### src/rtl/fetch_queue.sv
// Decoupling queue between IF and ID: buffers {pc, instr, pred_taken, pred_trgt}
// with valid/ready on both sides, first-word-fall-through read and synchronous flush.
package global_params;
    parameter int DATA_WIDTH  = 32;
    parameter int INSTR_WIDTH = 32;
endpackage

module fetch_queue #(
    parameter int                     DATA_WIDTH  = global_params::DATA_WIDTH,
    parameter int                     INSTR_WIDTH = global_params::INSTR_WIDTH,
    parameter int                     DEPTH       = 4,
    parameter logic [INSTR_WIDTH-1:0] NOP_INSTR   = 32'h00000013
) (
    input  logic                     clk,
    input  logic                     rst_n,
    input  logic                     flush,
    input  logic                     enq_valid,
    output logic                     enq_ready,
    input  logic [DATA_WIDTH-1:0]    enq_pc,
    input  logic [INSTR_WIDTH-1:0]   enq_instr,
    input  logic                     enq_pred_taken,
    input  logic [DATA_WIDTH-1:0]    enq_pred_trgt,
    output logic                     deq_valid,
    input  logic                     deq_ready,
    output logic [DATA_WIDTH-1:0]    deq_pc,
    output logic [INSTR_WIDTH-1:0]   deq_instr,
    output logic                     deq_pred_taken,
    output logic [DATA_WIDTH-1:0]    deq_pred_trgt,
    output logic [$clog2(DEPTH):0]   count
);

    localparam int PTR_W = $clog2(DEPTH);
    localparam int CNT_W = PTR_W + 1;
    localparam logic [CNT_W-1:0] FULL = CNT_W'(DEPTH);

    if (DEPTH < 2 || (DEPTH & (DEPTH - 1)) != 0) begin : g_bad_depth
        $error("fetch_queue: DEPTH must be a power of two and >= 2");
    end

    logic [DATA_WIDTH-1:0]  pc_mem    [DEPTH];
    logic [INSTR_WIDTH-1:0] instr_mem [DEPTH];
    logic                   taken_mem [DEPTH];
    logic [DATA_WIDTH-1:0]  trgt_mem  [DEPTH];

    logic [PTR_W-1:0] wr_ptr;
    logic [PTR_W-1:0] rd_ptr;
    logic             enq_fire;
    logic             deq_fire;

    assign enq_ready = (count != FULL);
    assign deq_valid = (count != '0);
    assign enq_fire  = enq_valid && enq_ready;
    assign deq_fire  = deq_valid && deq_ready;

    // Empty queue presents a NOP bubble rather than stale storage.
    always_comb begin
        deq_pc         = '0;
        deq_instr      = NOP_INSTR;
        deq_pred_taken = 1'b0;
        deq_pred_trgt  = '0;
        if (deq_valid) begin
            deq_pc         = pc_mem[rd_ptr];
            deq_instr      = instr_mem[rd_ptr];
            deq_pred_taken = taken_mem[rd_ptr];
            deq_pred_trgt  = trgt_mem[rd_ptr];
        end
    end

    always_ff @(posedge clk) begin
        if (enq_fire && !flush) begin
            pc_mem[wr_ptr]    <= enq_pc;
            instr_mem[wr_ptr] <= enq_instr;
            taken_mem[wr_ptr] <= enq_pred_taken;
            trgt_mem[wr_ptr]  <= enq_pred_trgt;
        end
    end

    always_ff @(posedge clk or negedge rst_n) begin
        if (!rst_n) begin
            wr_ptr <= '0;
            rd_ptr <= '0;
            count  <= '0;
        end else if (flush) begin
            wr_ptr <= '0;
            rd_ptr <= '0;
            count  <= '0;
        end else begin
            if (enq_fire) wr_ptr <= wr_ptr + PTR_W'(1);
            if (deq_fire) rd_ptr <= rd_ptr + PTR_W'(1);
            case ({enq_fire, deq_fire})
                2'b10:   count <= count + CNT_W'(1);
                2'b01:   count <= count - CNT_W'(1);
                default: count <= count;
            endcase
        end
    end

endmodule

### config.mk
export PLATFORM = ihp-sg13g2
export DESIGN_NAME = fetch_queue
export DESIGN_NICKNAME = d
export VERILOG_FILES = /design/src/rtl/fetch_queue.sv
export SDC_FILE = /design/constraint.sdc
export NUM_CORES = 1
export LEC_CHECK = 0
export ABC_AREA = 0
export CAP_MARGIN = 20
export CORE_MARGIN = 20
export CORE_UTILIZATION = 50
export DETAILED_ROUTE_END_ITERATION = 8
export DONT_BUFFER_PORTS = 1
export PLACE_DENSITY = 0.71
export SKIP_CTS_REPAIR_TIMING = 1
export SLEW_MARGIN = 20
export SYNTH_ARGS = -nofsm -noshare
export SYNTH_HDL_FRONTEND = slang
export SYNTH_SLANG_ARGS = --single-unit
### constraint.sdc
create_clock -name clk -period 1.2 [get_ports clk]
set_clock_uncertainty 0.1 [all_clocks]
set_input_delay 0.12 -clock clk [delete_from_list [all_inputs] [get_ports clk]]
set_output_delay 0.12 -clock clk [all_outputs]
set_load 0.02 [all_outputs]
[Word-level counts from Yosys, hierarchy flattened]
Memories as Yosys holds them, arrays and structs flattened.
Cells that the tools add are included.
Cells by class
  add/subtract/negate cells: 4
  equality and inequality tests: 3
  muxes and demuxes: 12
  reduce and logical (&&, ||, !) cells: 8
Operators with widths (count)
  32-bit 2-to-1 mux: 3
  2-bit 2-to-1 mux: 4
  3-bit case mux with 2 select lines: 1
  3-bit nonzero test: 2
  2-bit by 1-bit adder with 2-bit output, second input constant: 2
  2-bit nonzero test: 2
  3-bit by 1-bit adder with 3-bit output, second input constant: 1
  1-bit logical AND: 3
  1-bit 2-to-1 mux: 3
  3-bit 2-to-1 mux: 1
  3-bit != test, second input constant: 1
  3-bit by 1-bit subtractor with 3-bit output, second input constant: 1
  2-bit by 1-bit == test with 1-bit output, second input constant: 1
  2-bit == test, second input constant: 1
  1-bit zero test: 1
Storage, ports and cells
  register bits: 7
  RAM bits: 388
  input port bits: 102
  output and inout port bits: 102
  logic and storage cells: 34
  memories kept: 4
Memory list
  instr_mem: words 4, bits a word 32, read ports 1, clocked after Yosys merged registers in 0, wr ports 1, line 41  | logic [INSTR_WIDTH-1:0] instr_mem [DEPTH];
  pc_mem: words 4, bits a word 32, read ports 1, clocked after Yosys merged registers in 0, wr ports 1, line 40  | logic [DATA_WIDTH-1:0] pc_mem [DEPTH];
  trgt_mem: words 4, bits a word 32, read ports 1, clocked after Yosys merged registers in 0, wr ports 1, line 43  | logic [DATA_WIDTH-1:0] trgt_mem [DEPTH];
  taken_mem: words 4, bits a word 1, read ports 1, clocked after Yosys merged registers in 0, wr ports 1, line 42  | logic taken_mem [DEPTH];

[Longest topological paths before layout]
  depth after elaboration: 5
  mapped depth: 8
  mapped depth without buffers: 5

[Worst setup path before layout]
OpenSTA, ideal clock, no wires.
  path type: flip-flop to flip-flop
  start: register count[0]
  end: memory instr_mem[3][10]
  setup time: 0.118 ns
  data arrival time: 1.039 ns
  required time: 0.982 ns
  slack: -0.057 ns
  stages on the path, launching flop included: 9
  path buffers: 4
  clock period less this slack: 1.257 ns
  cells stage by stage: dfrbpq_1 > buf_8 > nor2_2 > a21oi_2 > nand4_1 > buf_4 > buf_16 > buf_8 > mux2_1
Between the ends
  word-level cells in the longest chain between the ends: 5
Ends and longest elaborated chain
  from (decl): line 29  | output logic [$clog2(DEPTH):0] count
  from (signal assigned): line 91  | 2'b10: count <= count + CNT_W'(1);
  from (signal assigned): line 92  | 2'b01: count <= count - CNT_W'(1);
  from (signal assigned): line 93  | default: count <= count;
  3-bit != test: line 50  | assign enq_ready = (count != FULL);
  1-bit logical AND: line 52  | assign enq_fire = enq_valid && enq_ready;
  1-bit logical AND: line 70  | if (enq_fire && !flush) begin
  1-bit 2-to-1 mux: line 70
  1-bit 2-to-1 mux (not written as such): line 72  | instr_mem[wr_ptr] <= enq_instr;
  to (decl): line 41
Every way passes these cells.

[Final worst setup path]
  start: register rd_ptr[0]
  end: output deq_pred_trgt[4]
Between the ends
  word-level cells in the longest chain between the ends: 2
Ends and longest elaborated chain
  from (decl): line 46  | logic [PTR_W-1:0] rd_ptr;
  from (signal assigned): line 89  | if (deq_fire) rd_ptr <= rd_ptr + PTR_W'(1);
  memory read 4 x 32 bit
  32-bit 2-to-1 mux: line 61  | if (deq_valid) begin
  to (decl): line 28  | output logic [DATA_WIDTH-1:0] deq_pred_trgt,
Every way passes these cells.

==> results_dict.tcl <==
set metrics [dict create \
    status "finished with violations" \
    violations "negative setup slack" \
    wirelength_um 59500 \
    p_leak_nw 1680 \
    maxClockFrequency_ghz 0.684 \
    internal_power_mw 33.4 \
    p_sw_frac 0.169 \
    combPwrFrac 0.130 \
    drtIter0Drc 353 \
    cp_max_fo 8 \
    maxCapViolations 0 \
    finalSetupViolCount 480 \
    yosysUniqueCellTypes 31 \
    vdd_drop_max_v 0.0249 \
    cts_tree "done" \
    ys_seq_area_frac 0.596 \
    synth_warnings 1 \
    synth_mux_area_frac 0.331 \
    n_tap_cell 0 \
    hold_depth 4 \
    min_path_type "in -> reg" \
    areaGrowthSynthToFinish_pct 35.5 \
    htreeDepth 3 \
    synth.avg_cell_area_um2 29.3 \
    crit_type "reg -> out" \
    finalCritPeriodShare 1.22 \
    final_nets 1884 \
    cts-root-buf "buf_8" \
    post-dp-hpwl_um 43000 \
    crit_start "rd_ptr[0]$_DFFE_PN0P_" \
    synth_xor_area_frac 0.00134 \
    antenna_found_initial 0 \
    finalHoldViolCount 0 \
    synth_seq_cells 395 \
    ant_nets 0 \
    synth_comb_area_leader "multiplexers" \
    coreArea_um2 63500 \
    synth_area_um2 32500 \
    worst-path-buf-inv 3 \
    r2r_start "count[1]$_DFFE_PN0P_" \
    tightestPinTransition_ns 0.261 \
    cp_num_cells 5 \
    setup_ws_ns -0.262 \
    slowest_delay_ns 0.26 \
    remaining_drc_errors 0 \
    path_clk_slew_ns 0.03 \
    initial_core_util 0.511 \
    grt_pass1_vias 10947 \
    design.die.area_um2 86900 \
    power.density_nw_per_um2 915 \
    synth-main-ff-cell "dfrbpq_1" \
    fp.dieH_um 295 \
    drive_above_1_share 0.181 \
    slowest_stage "mux4_1" \
    yosys.area_share.simple 0.0354 \
    grt_max_degree 11 \
    io_buffers 0 \
    r2r_cells 10 \
    cpMostUsedCell "buf_16" \
    clock_latency_ns 0.34 \
    antenna_cells 0 \
    drt-pass1-iter-count 4 \
    grt_first_pass_wirelength_um 83400 \
    cp-end-kind "primary output" \
    dpl_cell_area_um2 36900 \
    startpoint_type "flop" \
    rows 66 \
    relSlewSlack 0.896 \
    arrival_ns 1.24 \
    synth-compound-area-share 0.00302 \
    cp_top_family "buffers and inverters" \
    finalSetupTns_ns -54.19 \
    finalWeightedCongestion 0.512 \
    fin_total_pwr_mw 40.3 \
    detail_route.wl_per_cell_um 33.3 \
    fin_crit_ns 1.46 \
    die_w_um 295 \
    design_area_um2 44000 \
    placedCellCount 1571 \
    worstPathRequired_ns 0.98 \
    vias_per_cell 5.70 \
    via_count 10189 \
    p_seq_frac 0.591 \
    layout.cells.non_filler 1787 \
    rsz0062_at_grt "true" \
    drv_fanout 0 \
    critical_path.cell_chain "buf_8 -> buf_16 -> buf_16 -> mux4_1 -> and2_2" \
    p_switching_mw 6.81 \
    drv_slew 0 \
    cts_sinks 395 \
    grt_overflow_total 0 \
    grt_usage 0.0833 \
    clockBufferDepth 3 \
    num-fill-cells 2480 \
    hold_start "deq_ready" \
    p_clk_frac 0.279 \
    cts_made_buffers 59 \
    pin_count 204 \
    syn-instance-count 1107 \
]
## path summary, 6_finish.rpt
| check | endpoint | slack (ns) |
|---|---|---|
| worst min register to register | pc_mem[1][29]$_DFFE_PP_ | 0.21 |
| max in group asynchronous | wr_ptr[1]$_DFFE_PN0P_ | 0.64 |
| worst max register to register | pc_mem[0][25]$_DFFE_PP_ | -0.16 |
| worst min-delay path | count[1]$_DFFE_PN0P_ | 0.05 |
| worst max-delay path | deq_pred_trgt[4] | -0.26 |
| min in group asynchronous | count[1]$_DFFE_PN0P_ | 0.33 |
## registers in the layout, summed over array words and instances (netlist names)
register / cells
taken_mem: 4
pc_mem: 128
instr_mem: 128
count: 3
rd_ptr: 2
wr_ptr: 2
trgt_mem: 128
## routing by layer
layer,GRT usage,up-vias,routed length [µm]
Metal3,0.144,42,26600
Metal2,0.194,4668,32500
Metal4,0,0,341
Metal5,0,-,0
Metal1,-,5479,-
## cells by family after synthesis
family / count (synthesis)
multiplexers: 486
other: 1
AND/OR/NAND/NOR: 126
buffers and inverters: 86
flip-flops: 395
AO/OA/AOI/OAI: 10
XOR/XNOR: 3
## synthesized netlist by cell type, types with 2 or more instances
| cell type | number | area [µm²] |
|---|---|---|
| a21oi_1 | 3 | 27.2 |
| and2_1 | 98 | 889 |
| buf_1 | 16 | 116 |
| buf_2 | 41 | 372 |
| buf_4 | 9 | 131 |
| buf_8 | 16 | 377 |
| dfrbpq_1 | 395 | 19400 |
| inv_1 | 3 | 16.3 |
| mux2_1 | 389 | 7060 |
| mux4_1 | 97 | 3700 |
| nand2_1 | 4 | 29.0 |
| nand3_1 | 3 | 27.2 |
| nor2_1 | 6 | 43.5 |
| nor2b_1 | 2 | 18.1 |
| nor3_1 | 2 | 18.1 |
| o21ai_1 | 5 | 45.4 |
| or2_1 | 3 | 27.2 |
| xor2_1 | 2 | 29.0 |
## area by class of cell
cell class                 count  area, µm²  area share
inverter                       3       21.8    0.000495
timing repair buffer         310       6780       0.154
multi-input combinational    625      12200       0.278
tie                          388       2820      0.0640
clock buffer                  66       2800      0.0636
sequential                   395      19400       0.440
## through the flow
step | util | hold WS, ns | setup slack [ns]
after floorplan | - | 0.117 | 0.00110
after CTS | 0.626 | -0.287 | -0.397
after global placement | 0.582 | 0.0970 | -0.0729
after detailed placement | 0.582 | 0.100 | -0.341
after global routing | 0.693 | 0.0461 | -0.377
final | 0.693 | 0.0479 | -0.262
## power by group through the flow
stage               Sequential, mW  Combinational, mW  Clock [mW]
floorplan                     23.4               3.63           0
global placement              23.8               4.38           0
detailed placement            23.9               4.46           0
CTS                           23.8               4.52        11.3
global route                  24.1               5.62        11.8
finish                        23.8               5.23        11.2
## cells in the final DEF (no fill, tap or decap), types with 3 or more instances in the layout
cell           count
buf_2             18
nor2_1             6
and2_2            95
buf_1             57
and2_1             3
mux4_1            97
o21ai_1            5
dfrbpq_1         390
buf_16           127
nand2_1            3
nand3_1            3
dfrbpq_2           5
a21oi_1            3
buf_4             14
tiehi            388
dlygate4sd3_1    102
buf_8             58
mux2_1           389
## worst register-to-register path, stage by stage, from the launching register on
cell and delay, ns:
dfrbpq_2 0.19, buf_2 0.08, nor2_2 0.03, a21oi_2 0.10
buf_2 0.12, and2_2 0.14, buf_8 0.09, buf_16 0.08
buf_16 0.07, buf_16 0.07, mux2_1 0.16
No activity file was read; power rests on OpenSTA's default activity.
